--- config.mk ---
export PLATFORM = ihp-sg13g2
export DESIGN_NAME = fcvt32
export DESIGN_NICKNAME = d
export VERILOG_FILES = /design/src/rtl/fcvt32.sv
export SDC_FILE = /design/constraint.sdc
export NUM_CORES = 1
export LEC_CHECK = 0
export ABC_AREA = 1
export BUFFER_PORTS_ARGS = -buffer_cell sg13g2_buf_4
export CORE_MARGIN = 20
export CORE_UTILIZATION = 40
export DETAILED_ROUTE_END_ITERATION = 10
export PLACE_DENSITY = 0.66
export SYNTH_ARGS = -nofsm -noshare
export SYNTH_HDL_FRONTEND = slang
export SYNTH_SLANG_ARGS = --single-unit
--- constraint.sdc ---
create_clock -name clk -period 9.25 [get_ports clk]
set_clock_uncertainty 0.15 [all_clocks]
set_input_delay 0.925 -clock clk [delete_from_list [all_inputs] [get_ports clk]]
set_output_delay 0.925 -clock clk [all_outputs]
set_load 0.02 [all_outputs]
--- src/rtl/fcvt32.sv ---
// Multi-cycle int32 <-> fp32 converter with valid/ready handshakes on both sides.
// Define FCVT32_FLAGS_EN to compile in invalid/inexact detection; otherwise flags reads 2'b00.
module fcvt32 (
    input  logic        clk,
    input  logic        rst_n,
    input  logic        in_valid,
    output logic        in_ready,
    input  logic        mode,
    input  logic [31:0] in_data,
    output logic        out_valid,
    input  logic        out_ready,
    output logic [31:0] out_data,
    output logic [1:0]  flags
);

    typedef enum logic [1:0] {StIdle, StNorm, StRound, StDone} state_e;

    state_e      state_q, state_d;
    logic        mode_q;
    logic [31:0] in_q;
    logic [31:0] norm_q;
    logic [7:0]  exp_q;
    logic        sign_q;
    logic        zero_q;
    logic        nan_q;
    logic        inf_q;
    logic        ovf_q;
    logic        minneg_q;
    logic        tiny_q;
    logic [31:0] out_data_q;

    function automatic logic [5:0] clz32(input logic [31:0] v);
        logic [5:0] n;
        n = 6'd32;
        for (int i = 0; i < 32; i++) begin
            if (v[i]) n = 6'(31 - i);
        end
        return n;
    endfunction

    // NORM-stage combinational analysis of the latched operand
    logic [31:0] mag;
    logic [5:0]  lzc;
    logic [31:0] norm_shift;
    logic [7:0]  f_exp;
    logic [22:0] f_frac;

    always_comb begin
        mag        = in_q[31] ? (~in_q + 32'd1) : in_q;
        lzc        = clz32(mag);
        norm_shift = mag << lzc;
        f_exp      = in_q[30:23];
        f_frac     = in_q[22:0];
    end

    // ROUND-stage result computation
    logic        rnd_up;
    logic        rnd_carry;
    logic [22:0] i2f_mant;
    logic [7:0]  i2f_exp;
    logic [31:0] i2f_res;
    logic [2:0]  lsh;
    logic [4:0]  rsh;
    logic        left_region;
    logic [31:0] f2i_mag;
    logic [31:0] f2i_int;
    logic [31:0] f2i_res;

    always_comb begin
        rnd_up    = norm_q[7] & ((|norm_q[6:0]) | norm_q[8]);
        // Bit 31 is always set after normalisation, so carry-out needs only [30:8] all ones
        rnd_carry = (&norm_q[30:8]) & rnd_up;
        i2f_mant  = norm_q[30:8] + {22'd0, rnd_up};
        i2f_exp   = exp_q + {7'd0, rnd_carry};
        i2f_res   = zero_q ? 32'd0 : {sign_q, i2f_exp, i2f_mant};

        lsh         = 3'(exp_q - 8'd150);
        rsh         = 5'(8'd150 - exp_q);
        left_region = (exp_q >= 8'd150);
        f2i_mag     = left_region ? (norm_q << lsh) : (norm_q >> rsh);
        f2i_int     = sign_q ? (~f2i_mag + 32'd1) : f2i_mag;

        if (nan_q) begin
            f2i_res = 32'h7FFF_FFFF;
        end else if (inf_q || ovf_q) begin
            f2i_res = sign_q ? 32'h8000_0000 : 32'h7FFF_FFFF;
        end else if (minneg_q) begin
            f2i_res = 32'h8000_0000;
        end else if (tiny_q) begin
            f2i_res = 32'd0;
        end else begin
            f2i_res = f2i_int;
        end
    end

    // FSM: state register
    always_ff @(posedge clk or negedge rst_n) begin
        if (!rst_n) begin
            state_q <= StIdle;
        end else begin
            state_q <= state_d;
        end
    end

    // FSM: next state
    always_comb begin
        state_d = state_q;
        case (state_q)
            StIdle:  if (in_valid) state_d = StNorm;
            StNorm:  state_d = StRound;
            StRound: state_d = StDone;
            StDone:  if (out_ready) state_d = StIdle;
            default: state_d = StIdle;
        endcase
    end

    // FSM: outputs
    always_comb begin
        in_ready  = (state_q == StIdle);
        out_valid = (state_q == StDone);
        out_data  = out_data_q;
    end

    always_ff @(posedge clk or negedge rst_n) begin
        if (!rst_n) begin
            mode_q     <= 1'b0;
            in_q       <= 32'd0;
            norm_q     <= 32'd0;
            exp_q      <= 8'd0;
            sign_q     <= 1'b0;
            zero_q     <= 1'b0;
            nan_q      <= 1'b0;
            inf_q      <= 1'b0;
            ovf_q      <= 1'b0;
            minneg_q   <= 1'b0;
            tiny_q     <= 1'b0;
            out_data_q <= 32'd0;
        end else begin
            case (state_q)
                StIdle: begin
                    if (in_valid) begin
                        mode_q <= mode;
                        in_q   <= in_data;
                    end
                end
                StNorm: begin
                    sign_q <= in_q[31];
                    if (!mode_q) begin
                        norm_q   <= norm_shift;
                        exp_q    <= 8'd158 - {2'b00, lzc};
                        zero_q   <= (mag == 32'd0);
                        nan_q    <= 1'b0;
                        inf_q    <= 1'b0;
                        ovf_q    <= 1'b0;
                        minneg_q <= 1'b0;
                        tiny_q   <= 1'b0;
                    end else begin
                        norm_q   <= {8'd0, (f_exp != 8'd0), f_frac};
                        exp_q    <= f_exp;
                        zero_q   <= (f_exp == 8'd0) && (f_frac == 23'd0);
                        nan_q    <= (f_exp == 8'hFF) && (f_frac != 23'd0);
                        inf_q    <= (f_exp == 8'hFF) && (f_frac == 23'd0);
                        // -2^31 is the one in-range value at exponent 158
                        ovf_q    <= (f_exp >= 8'd158) && (f_exp != 8'hFF) &&
                                    (in_q != 32'hCF00_0000);
                        minneg_q <= (in_q == 32'hCF00_0000);
                        tiny_q   <= (f_exp < 8'd127);
                    end
                end
                StRound: begin
                    out_data_q <= mode_q ? f2i_res : i2f_res;
                end
                default: ;
            endcase
        end
    end

`ifdef FCVT32_FLAGS_EN
    logic [31:0] rmask;
    logic        f2i_inexact;
    logic [1:0]  flags_d;
    logic [1:0]  flags_q;

    always_comb begin
        rmask = ~(32'hFFFF_FFFF << rsh);
        if (tiny_q) begin
            f2i_inexact = ~zero_q;
        end else if (left_region) begin
            f2i_inexact = 1'b0;
        end else begin
            f2i_inexact = |(norm_q & rmask);
        end

        if (!mode_q) begin
            flags_d = {1'b0, ~zero_q & (|norm_q[7:0])};
        end else if (nan_q || inf_q || ovf_q) begin
            flags_d = 2'b10;
        end else if (minneg_q) begin
            flags_d = 2'b00;
        end else begin
            flags_d = {1'b0, f2i_inexact};
        end
    end

    always_ff @(posedge clk or negedge rst_n) begin
        if (!rst_n) begin
            flags_q <= 2'b00;
        end else if (state_q == StRound) begin
            flags_q <= flags_d;
        end
    end

    assign flags = flags_q;
`else
    assign flags = 2'b00;
`endif

endmodule

==> impl_metrics.prom, run 1 <==
# TYPE chip_impl_metric gauge
chip_impl_info{name="run_status",value="finished, violations left"} 1
chip_impl_info{name="violations_in_the_final_reports",value="fanout limit"} 1
chip_impl_metric{name="avgViaCountPerCell",unit=""} 6.43
chip_impl_metric{name="global_route.usage.total",unit="%"} 9.79
chip_impl_info{name="cts_tree",value="built"} 1
chip_impl_metric{name="syn_area_per_cell",unit="um^2"} 10.9
chip_impl_metric{name="core-area",unit="um^2"} 54100
chip_impl_metric{name="die_w",unit="um"} 275
chip_impl_metric{name="wl_per_cell",unit="um"} 26.5
chip_impl_metric{name="start_util",unit="%"} 40.8
chip_impl_metric{name="count_of_instances_resized_after_the_clock_tree_is_built",unit=""} 0
chip_impl_info{name="start_kind",value="register"} 1
chip_impl_metric{name="cp_data_required_time",unit="ps"} 9350
chip_impl_info{name="cpMaxStageDelayCell",value="sg13g2_nor2_1"} 1
chip_impl_metric{name="routed_wl",unit="um"} 57300
chip_impl_metric{name="port_buffers",unit=""} 70
chip_impl_metric{name="globalplace.congestion",unit=""} 0.538
chip_impl_metric{name="relSlewSlack",unit="%"} 69.6
chip_impl_metric{name="first_global_vias",unit=""} 13344
chip_impl_metric{name="synth.cell_area",unit="um^2"} 22100
chip_impl_metric{name="hold_buffers_post_cts",unit=""} 0
chip_impl_metric{name="insertedDiodeCount",unit=""} 0
chip_impl_metric{name="antenna_violations_before_repair",unit=""} 0
chip_impl_metric{name="min_period",unit="ps"} 4890
chip_impl_metric{name="drt_pass1_iterations",unit=""} 5
chip_impl_info{name="clock_tree.root_cell",value="sg13g2_buf_8"} 1
chip_impl_metric{name="top_level_ports",unit=""} 73
chip_impl_metric{name="synth.lib_cells_used.distinct",unit=""} 36
chip_impl_metric{name="report.final.setup_viol",unit=""} 0
chip_impl_metric{name="slew_violations",unit=""} 0
chip_impl_metric{name="total_neg_setup_slack",unit="ps"} 0
chip_impl_info{name="layout.cells.most_common",value="sg13g2_nand2_1"} 1
chip_impl_metric{name="cpPeakStageDelay",unit="ps"} 440
chip_impl_metric{name="max_fanout_violation_count",unit=""} 1
chip_impl_metric{name="die_h",unit="um"} 275
chip_impl_metric{name="cts_buffers",unit=""} 49
chip_impl_info{name="timing.setup.critical_path_class",value="register to register"} 1
chip_impl_metric{name="drv_cap",unit=""} 0
chip_impl_metric{name="synthCells",unit=""} 2034
chip_impl_metric{name="clock-sinks",unit=""} 114
chip_impl_metric{name="first_pass_grt_wire_length",unit="um"} 88000
chip_impl_metric{name="cp_max_fo",unit=""} 8
chip_impl_metric{name="number_of_antenna_violating_nets_in_the_routed_design",unit=""} 0
chip_impl_metric{name="dp.final_hpwl",unit="um"} 48200
chip_impl_metric{name="worstPathArrival",unit="ps"} 4990
chip_impl_metric{name="syn_to_final_growth",unit="%"} 9.23
chip_impl_metric{name="htreeDepth",unit=""} 5
chip_impl_info{name="critPathCaptureType",value="register"} 1
chip_impl_metric{name="drt_first_iter_violations",unit=""} 1038
chip_impl_metric{name="layout.nets",unit=""} 2190
chip_impl_metric{name="fp.dieArea",unit="um^2"} 75600
chip_impl_metric{name="layout-drive-gt1-share",unit="%"} 8.78
chip_impl_metric{name="finalHoldViolCount",unit=""} 0
chip_impl_metric{name="rows",unit=""} 61
chip_impl_metric{name="insertion_delay",unit="ps"} 370
chip_impl_metric{name="ys_ff_latch",unit=""} 114
chip_impl_info{name="most_used_cells_in_the_layout_excluding_fill_and_tap_cells",value="471 x sg13g2_nand2_1, 213 x sg13g2_inv_1, 212 x sg13g2_o21ai_1"} 1
chip_impl_info{name="cpMostUsedCell",value="sg13g2_nor2_1"} 1
chip_impl_metric{name="drc_errors",unit=""} 0
chip_impl_metric{name="cts.repair_timing.setup_buffer_count",unit=""} 0
chip_impl_metric{name="num_tap_cells",unit=""} 0
chip_impl_metric{name="path_clk_slew",unit="ps"} 30
chip_impl_metric{name="num_vias",unit=""} 13929
chip_impl_metric{name="grt_start_max_net_pins",unit=""} 17
chip_impl_metric{name="achievable-frequency",unit="GHz"} 0.204
chip_impl_metric{name="yosysSeqAreaShare",unit="%"} 25.3
chip_impl_metric{name="finalCritPeriodShare",unit="%"} 52.9
chip_impl_metric{name="worst_slew_pin_slew",unit="ps"} 763
chip_impl_metric{name="clock_tree.buffer_depth",unit=""} 3
chip_impl_info{name="holdCritPathClass",value="register to register"} 1
chip_impl_metric{name="synthesis.yosys.warnings",unit=""} 1
chip_impl_info{name="setup_repair_after_global_routing_missed_its_margin",value="false"} 1
chip_impl_metric{name="total_global_routing_overflow",unit=""} 0
[logic make-up after synthesis]
logic type / after synthesis / synth area share, %
and+or+nand+nor: 1040 / 38.4
AOI/OAI and AO/OA: 458 / 19.9
buffers and inverters: 379 / 13.4
DFF: 114 / 25.3
xor gates and xnor gates: 32 / 2.10
muxes: 10 / 0.822
other: 1 / 0.0329
[flip-flops by register name, indices dropped and copies added, names as in the netlist, 2 cells and up]
register and cells:
exp_q 8, in_q 32, norm_q 32, state_q 2
out_data 32
[per-stage QoR]
| stage | utilization [%] | instances | instance area [um^2] | hold slack (ps) | setup WS [ps] |
|---|---|---|---|---|---|
| 5_1_grt | 44.6 | 2165 | 24100 | 162 | 3950 |
| 3_3_place_gp | 41.7 | 2102 | 22500 | 134 | 4660 |
| 6_report | 44.6 | 2165 | 24100 | 141 | 4360 |
| 3_5_place_dp | 41.7 | 2102 | 22500 | 136 | 4560 |
| 4_1_cts | 44.6 | 2165 | 24100 | 143 | 4500 |
| 2_1_floorplan | - | 2035 | 22100 | 116 | 5820 |
[worst paths after layout]
kind | from | end | slack, ps | cells past startpoint
worst min register to register | out_data[0] | out_data[0] | 140 | 2
worst max register to register | exp_q[1] | out_data[28] | 4360 | 33
min in group asynchronous | rst_n | minneg_q | 620 | 1
worst max-delay path | exp_q[1] | out_data[28] | 4360 | 33
worst min-delay path | out_data[0] | out_data[0] | 140 | 2
max in group asynchronous | rst_n | in_q[7] | 6970 | 6
[worst max-delay path, delay by kind of cell (launching register included)]
family	cells	cell delay (ps)
AO/OA/AOI/OAI	2	220
buffers and inverters	4	660
flip-flops	1	270
AND/OR/NAND/NOR	27	3500
[synth_stat cells]
| cell | instances | share of area [%] |
|---|---|---|
| sg13g2_inv_8 | 3 | 0.25 |
| sg13g2_inv_2 | 6 | 0.20 |
| sg13g2_a21oi_1 | 150 | 6.2 |
| sg13g2_xor2_1 | 3 | 0.20 |
| sg13g2_nor2_1 | 168 | 5.5 |
| sg13g2_nand2_1 | 471 | 15 |
| sg13g2_tielo | 1 | 0.033 |
| sg13g2_nor3_1 | 30 | 1.2 |
| sg13g2_a221oi_1 | 3 | 0.20 |
| sg13g2_a21oi_2 | 1 | 0.066 |
| sg13g2_inv_1 | 199 | 4.9 |
| sg13g2_buf_16 | 3 | 0.62 |
| sg13g2_buf_1 | 108 | 3.5 |
| sg13g2_mux2_1 | 10 | 0.82 |
| sg13g2_buf_4 | 19 | 1.2 |
| sg13g2_nor4_1 | 12 | 0.59 |
| sg13g2_and2_1 | 18 | 0.74 |
| sg13g2_nand2_2 | 47 | 2.3 |
| sg13g2_o21ai_1 | 212 | 8.7 |
| sg13g2_buf_8 | 15 | 1.6 |
| sg13g2_nor2_2 | 10 | 0.49 |
| sg13g2_or2_1 | 1 | 0.041 |
| sg13g2_and3_1 | 6 | 0.35 |
| sg13g2_nor2b_2 | 2 | 0.12 |
| sg13g2_nand3b_1 | 8 | 0.46 |
| sg13g2_nand3_1 | 202 | 8.3 |
| sg13g2_nor2b_1 | 15 | 0.62 |
| sg13g2_nand2b_1 | 39 | 1.6 |
| sg13g2_inv_4 | 1 | 0.049 |
| sg13g2_nor4_2 | 1 | 0.099 |
| sg13g2_nand4_1 | 10 | 0.49 |
| sg13g2_xnor2_1 | 29 | 1.9 |
| sg13g2_dfrbpq_1 | 114 | 25 |
| sg13g2_a21o_1 | 25 | 1.4 |
| sg13g2_a22oi_1 | 67 | 3.3 |
| sg13g2_buf_2 | 25 | 1.0 |
[cell type report]
type / count / area, um^2
fill: 3578 / 30000
tie: 2 / 14.5
inverter: 209 / 1190
sequential: 114 / 5580
clock inverter: 14 / 76.2
clock buffer: 49 / 1500
timing repair buffer: 237 / 2230
multi-input combinational: 1540 / 13500
[layer usage]
layer	global-route usage [%]	vias to the layer above	share of wire, %	wire length (um)
Metal5	0	-	0.065	37
Metal4	1.10	8	8.8	5060
Metal3	15.5	621	44	25400
Metal2	23.5	6336	47	26900
Metal1	-	6964	-	-
Power of run 1 is left out: the tool's default activity adds up to more than one toggle a clock period on the data nets, which glitch-free logic cannot reach.
==> run 2, diff against run 1 <==
PLACE_DENSITY = 0.68   (was 0.66)
clock period = 4 ns   (was 9.25 ns; I/O delays follow)
==> run 2 against run 1 <==
Net effect: the run still ends with fanout limit unresolved; sequential share of layout area is 1.2 points lower; routed wire length is 4.5% higher; setup slack worse by 4300 ps; cell count is 6.2% higher; clock-buffer cell count stayed put; cell area is 5.7% higher; global-route usage is 0.18 points higher; hold slack worse by 84 ps; die area stayed put; critical endpoint is now norm_q[25]; largest cell class unchanged.
==> impl_metrics.prom, run 2 (same netlist as run 1, synthesis figures left out) <==
# TYPE chip_impl_metric gauge
chip_impl_metric{name="path_clk_slew",unit="ps"} 30
chip_impl_info{name="critPathCaptureType",value="register"} 1
chip_impl_metric{name="post_layout_nonfiller_instances",unit=""} 2299
chip_impl_metric{name="cpPeakStageDelay",unit="ps"} 220
chip_impl_metric{name="port_buffers",unit=""} 70
chip_impl_metric{name="antenna_violations_before_repair",unit=""} 0
chip_impl_metric{name="global_route.usage.total",unit="%"} 9.97
chip_impl_metric{name="die_w",unit="um"} 275
chip_impl_info{name="clock_tree.root_cell",value="sg13g2_buf_8"} 1
chip_impl_metric{name="top_level_ports",unit=""} 73
chip_impl_metric{name="drt_pass1_iterations",unit=""} 5
chip_impl_metric{name="syn_to_final_growth",unit="%"} 15.4
chip_impl_metric{name="clock_tree.buffer_depth",unit=""} 3
chip_impl_metric{name="drv_cap",unit=""} 0
chip_impl_info{name="timing.setup.critical_path_class",value="register to register"} 1
chip_impl_metric{name="cts_buffers",unit=""} 49
chip_impl_metric{name="start_util",unit="%"} 40.8
chip_impl_info{name="run_status",value="finished, violations left"} 1
chip_impl_info{name="layout.cells.most_common",value="sg13g2_nand2_1"} 1
chip_impl_metric{name="finalHoldViolCount",unit=""} 0
chip_impl_metric{name="achievable-frequency",unit="GHz"} 0.252
chip_impl_metric{name="layout.nets",unit=""} 2324
chip_impl_metric{name="finalCritPeriodShare",unit="%"} 99.2
chip_impl_info{name="holdCritPathClass",value="primary input to register"} 1
chip_impl_metric{name="fp.dieArea",unit="um^2"} 75600
chip_impl_metric{name="wl_per_cell",unit="um"} 26.1
chip_impl_metric{name="max_fanout_violation_count",unit=""} 1
chip_impl_metric{name="die_h",unit="um"} 275
chip_impl_metric{name="slew_violations",unit=""} 0
chip_impl_info{name="cpMaxStageDelayCell",value="sg13g2_nand3b_1"} 1
chip_impl_metric{name="placed_cells_incl_taps",unit=""} 2179
chip_impl_metric{name="worstPathArrival",unit="ps"} 4070
chip_impl_info{name="critical-path-top-delay-family",value="simple AND/OR/NAND/NOR gates"} 1
chip_impl_metric{name="worst_slew_pin_slew",unit="ps"} 486
chip_impl_metric{name="num_vias",unit=""} 14787
chip_impl_metric{name="worst-path-buf-inv",unit=""} 4
chip_impl_metric{name="cp_data_required_time",unit="ps"} 4100
chip_impl_metric{name="first_pass_grt_wire_length",unit="um"} 89900
chip_impl_metric{name="dp.final_hpwl",unit="um"} 49400
chip_impl_metric{name="grt_start_max_net_pins",unit=""} 17
chip_impl_metric{name="clock-sinks",unit=""} 114
chip_impl_metric{name="avgViaCountPerCell",unit=""} 6.43
chip_impl_metric{name="min_period",unit="ps"} 3970
chip_impl_metric{name="drc_errors",unit=""} 0
chip_impl_metric{name="first_global_vias",unit=""} 13608
chip_impl_info{name="violations_in_the_final_reports",value="fanout limit"} 1
chip_impl_metric{name="routed_wl",unit="um"} 59900
chip_impl_info{name="start_kind",value="register"} 1
chip_impl_metric{name="report.final.setup_viol",unit=""} 0
chip_impl_info{name="setup_repair_after_global_routing_missed_its_margin",value="true"} 1
chip_impl_metric{name="core-area",unit="um^2"} 54100
chip_impl_info{name="cts_tree",value="built"} 1
chip_impl_metric{name="htreeDepth",unit=""} 5
chip_impl_metric{name="layout-drive-gt1-share",unit="%"} 12.0
chip_impl_info{name="most_used_cells_in_the_layout_excluding_fill_and_tap_cells",value="450 x sg13g2_nand2_1, 255 x sg13g2_buf_1, 212 x sg13g2_o21ai_1"} 1
chip_impl_metric{name="total_global_routing_overflow",unit=""} 0
chip_impl_metric{name="drt_first_iter_violations",unit=""} 1225
chip_impl_metric{name="globalplace.congestion",unit=""} 0.556
chip_impl_metric{name="num_tap_cells",unit=""} 0
chip_impl_metric{name="relSlewSlack",unit="%"} 80.6
chip_impl_metric{name="insertion_delay",unit="ps"} 370
chip_impl_info{name="cpMostUsedCell",value="sg13g2_nand2_2"} 1
chip_impl_metric{name="cp_max_fo",unit=""} 6
chip_impl_metric{name="insertedDiodeCount",unit=""} 0
chip_impl_metric{name="number_of_antenna_violating_nets_in_the_routed_design",unit=""} 0
chip_impl_metric{name="rows",unit=""} 61
run 2: path summary, 6_finish.rpt:
check,from,endpoint,slack [ps],cells past startpoint
max reg2reg,in_q[0],norm_q[25],30,33
max,in_q[0],norm_q[25],30,33
min,in_data[18],in_q[18],60,3
min in group asynchronous,rst_n,state_q[0],100,1
max in group asynchronous,rst_n,in_q[2],2610,5
min reg2reg,out_data[15],out_data[15],140,2
run 2: routing by layer:
| metal | track usage [%] | wire length, um | vias up |
|---|---|---|---|
| Metal5 | 0.0990 | 245 | - |
| Metal4 | 1.09 | 5760 | 17 |
| Metal1 | - | - | 7257 |
| Metal3 | 15.5 | 25900 | 849 |
| Metal2 | 24.2 | 28000 | 6664 |
run 2: cell type report:
class	count	area (um^2)
multi-input cells	1540	13700
tie cells	2	14.5
clock inverters	14	76.2
repair buffers	371	3450
fillers	3470	28600
inverters	209	1200
clock buffers	49	1500
flip-flops and latches	114	5590
run 2: worst register-to-register path, delay by kind of cell, from the launching register on:
family | cells | stage delay (ps)
simple gates | 26 | 2740
buf+inv | 4 | 390
flops | 1 | 180
xor+xnor | 1 | 180
compound gates | 2 | 210
run 2: timing repair:
action	4_1_cts	5_1_grt
setup endpoints to repair	12	53
hold buffers	0	0
gates resized for setup	1	72
setup buffers	4	55
pin swaps	0	43
run 2: metrics by stage:
step | setup TNS [ps] | worst slack (ps) | utilization [%] | hold WS (ps) | area, um^2
final | 0 | 31.9 | 47.1 | 57.1 | 25500
after global routing | -3750 | -202 | 47.1 | 19.4 | 25500
after CTS | 0 | 24.6 | 45.9 | 18.1 | 24900
after detailed placement | -131 | -61.9 | 43.0 | 136 | 23200
after global placement | 0 | 95.0 | 43.0 | 137 | 23200
after floorplan | 0 | 566 | - | 116 | 22100
Power of run 2 is left out for the same reason.
==> run 3, diff against run 2 <==
PLACE_DENSITY = 0.66   (was 0.68)
clock period = 4.68 ns   (was 4 ns; I/O delays follow)
==> run 3 against run 2 <==
Net effect: largest cell class unchanged; clock-buffer cell count is the same; critical endpoint is now norm_q[30]; non-clock buffer count is 114 lower; routed wire length is 1.6% lower; highest routed layer unchanged; the run still ends with fanout limit unresolved; critical path type unchanged; sequential share of layout area is 1.0 points higher; setup slack improved by 320 ps; cell count shrank 5.0%.
==> impl_metrics.prom, run 3 (same netlist as run 1, synthesis figures left out) <==
# TYPE chip_impl_metric gauge
chip_impl_metric{name="first_global_vias",unit=""} 13490
chip_impl_metric{name="final_layout_fill_cell_count",unit=""} 3540
chip_impl_metric{name="cts_buffers",unit=""} 49
chip_impl_info{name="cts_tree",value="built"} 1
chip_impl_metric{name="worst_slew_pin_slew",unit="ps"} 547
chip_impl_metric{name="finalHoldViolCount",unit=""} 0
chip_impl_info{name="most_used_cells_in_the_layout_excluding_fill_and_tap_cells",value="469 x sg13g2_nand2_1, 213 x sg13g2_inv_1, 212 x sg13g2_o21ai_1"} 1
chip_impl_metric{name="routed_wl_metal3",unit="um"} 25900
chip_impl_metric{name="start_util",unit="%"} 40.8
chip_impl_info{name="clock_tree.root_cell",value="sg13g2_buf_8"} 1
chip_impl_metric{name="num_tap_cells",unit=""} 0
chip_impl_metric{name="global_route.usage.total",unit="%"} 10.1
chip_impl_metric{name="wl_per_cell",unit="um"} 27.0
chip_impl_metric{name="total_neg_setup_slack",unit="ps"} 0
chip_impl_metric{name="clock_tree.buffer_depth",unit=""} 3
chip_impl_metric{name="drt_first_iter_violations",unit=""} 1174
chip_impl_metric{name="routed_wl",unit="um"} 58900
chip_impl_metric{name="core-area",unit="um^2"} 54100
chip_impl_metric{name="rows",unit=""} 61
chip_impl_info{name="violations_in_the_final_reports",value="fanout limit"} 1
chip_impl_metric{name="hold_buffers_post_cts",unit=""} 0
chip_impl_metric{name="cp_data_required_time",unit="ps"} 4780
chip_impl_metric{name="top_level_ports",unit=""} 73
chip_impl_metric{name="die_h",unit="um"} 275
chip_impl_info{name="start_kind",value="register"} 1
chip_impl_info{name="critPathCaptureType",value="register"} 1
chip_impl_metric{name="layout.nets",unit=""} 2210
chip_impl_metric{name="drt_pass1_iterations",unit=""} 5
chip_impl_metric{name="die_w",unit="um"} 275
chip_impl_metric{name="worst-path-buf-inv",unit=""} 4
chip_impl_metric{name="worstPathArrival",unit="ps"} 4430
chip_impl_metric{name="htreeDepth",unit=""} 5
chip_impl_metric{name="number_of_antenna_violating_nets_in_the_routed_design",unit=""} 0
chip_impl_metric{name="place_worst_setup_slack",unit="ps"} 189
chip_impl_metric{name="first_pass_grt_wire_length",unit="um"} 90300
chip_impl_metric{name="relSlewSlack",unit="%"} 78.2
chip_impl_metric{name="total_global_routing_overflow",unit=""} 0
chip_impl_metric{name="min_period",unit="ps"} 4330
chip_impl_metric{name="path_clk_slew",unit="ps"} 30
chip_impl_metric{name="report.final.setup_viol",unit=""} 0
chip_impl_metric{name="port_buffers",unit=""} 70
chip_impl_metric{name="globalplace.congestion",unit=""} 0.528
chip_impl_metric{name="register_area",unit="um^2"} 5580
chip_impl_metric{name="max_fanout_violation_count",unit=""} 1
chip_impl_metric{name="cp_max_fo",unit=""} 8
chip_impl_metric{name="antenna_violations_before_repair",unit=""} 0
chip_impl_metric{name="num_vias",unit=""} 14299
chip_impl_info{name="holdCritPathClass",value="primary input to register"} 1
chip_impl_info{name="cpMostUsedCell",value="sg13g2_nand2_2"} 1
chip_impl_metric{name="metal4_wirelength",unit="um"} 5550
chip_impl_metric{name="finalCritPeriodShare",unit="%"} 92.6
chip_impl_info{name="cpMaxStageDelayCell",value="sg13g2_dfrbpq_1"} 1
chip_impl_metric{name="drv_cap",unit=""} 0
chip_impl_info{name="timing.setup.critical_path_class",value="register to register"} 1
chip_impl_metric{name="cpPeakStageDelay",unit="ps"} 240
chip_impl_metric{name="dp.final_hpwl",unit="um"} 49100
chip_impl_metric{name="drc_errors",unit=""} 0
chip_impl_metric{name="syn_to_final_growth",unit="%"} 10.1
chip_impl_metric{name="fp.dieArea",unit="um^2"} 75600
chip_impl_metric{name="avgViaCountPerCell",unit=""} 6.54
chip_impl_metric{name="clock-sinks",unit=""} 114
chip_impl_metric{name="insertedDiodeCount",unit=""} 0
chip_impl_metric{name="placement.cell_area",unit="um^2"} 22600
chip_impl_info{name="run_status",value="finished, violations left"} 1
chip_impl_info{name="critical-path-top-delay-family",value="simple AND/OR/NAND/NOR gates"} 1
chip_impl_info{name="layout.cells.most_common",value="sg13g2_nand2_1"} 1
chip_impl_metric{name="final_cell_area",unit="um^2"} 24300
chip_impl_metric{name="grt_start_max_net_pins",unit=""} 17
chip_impl_metric{name="achievable-frequency",unit="GHz"} 0.231
chip_impl_metric{name="insertion_delay",unit="ps"} 370
chip_impl_metric{name="wl_metal2",unit="um"} 27300
chip_impl_metric{name="slew_violations",unit=""} 0
chip_impl_metric{name="layout-drive-gt1-share",unit="%"} 9.43
chip_impl_metric{name="multi_input_comb_area",unit="um^2"} 13500
chip_impl_info{name="highest-signal-layer",value="Metal5"} 1
chip_impl_metric{name="post-route-worst-setup-slack",unit="ps"} 349
run 3: repair_timing:
item | CTS | global route
resized for setup | 0 | 10
setup buffers | 0 | 9
endpoints found under the setup margin | 0 | 34
run 3: metal layers:
layer	track usage [%]	vias up
Metal1	-	7022
Metal5	0	-
Metal4	1.03	16
Metal2	24.3	6530
Metal3	15.9	731
run 3: area by class of cell:
cell class,count,share of cell area (%)
clock inverters,14,0.313
flip-flops and latches,114,23.0
clock buffers,49,6.19
multi-input cells,1540,55.7
tie cells,2,0.0597
repair buffers,257,9.91
inverters,209,4.90
run 3: through the flow:
step	utilization, %	hold WS, ps	cells
floorplan	-	116	2035
global placement	41.8	133	2113
detailed placement	41.8	136	2113
CTS	44.7	80.4	2176
global route	44.9	82.5	2185
finish	44.9	118	2185
run 3: tightest hold or removal path, cell delays in order:
cell	delay (ps)
sg13g2_buf_4	60
sg13g2_nor2_1	50
sg13g2_a21oi_1	30
run 3: final timing paths:
check	from	endpoint	slack [ps]	cells past startpoint
max in group asynchronous	rst_n	in_q[5]	3310	5
max reg2reg	in_q[1]	norm_q[30]	350	32
min in group asynchronous	rst_n	sign_q	340	2
min reg2reg	inf_q	inf_q	140	2
min	in_data[2]	in_q[2]	120	3
max	in_q[1]	norm_q[30]	350	32
Power of run 3 is left out for the same reason.
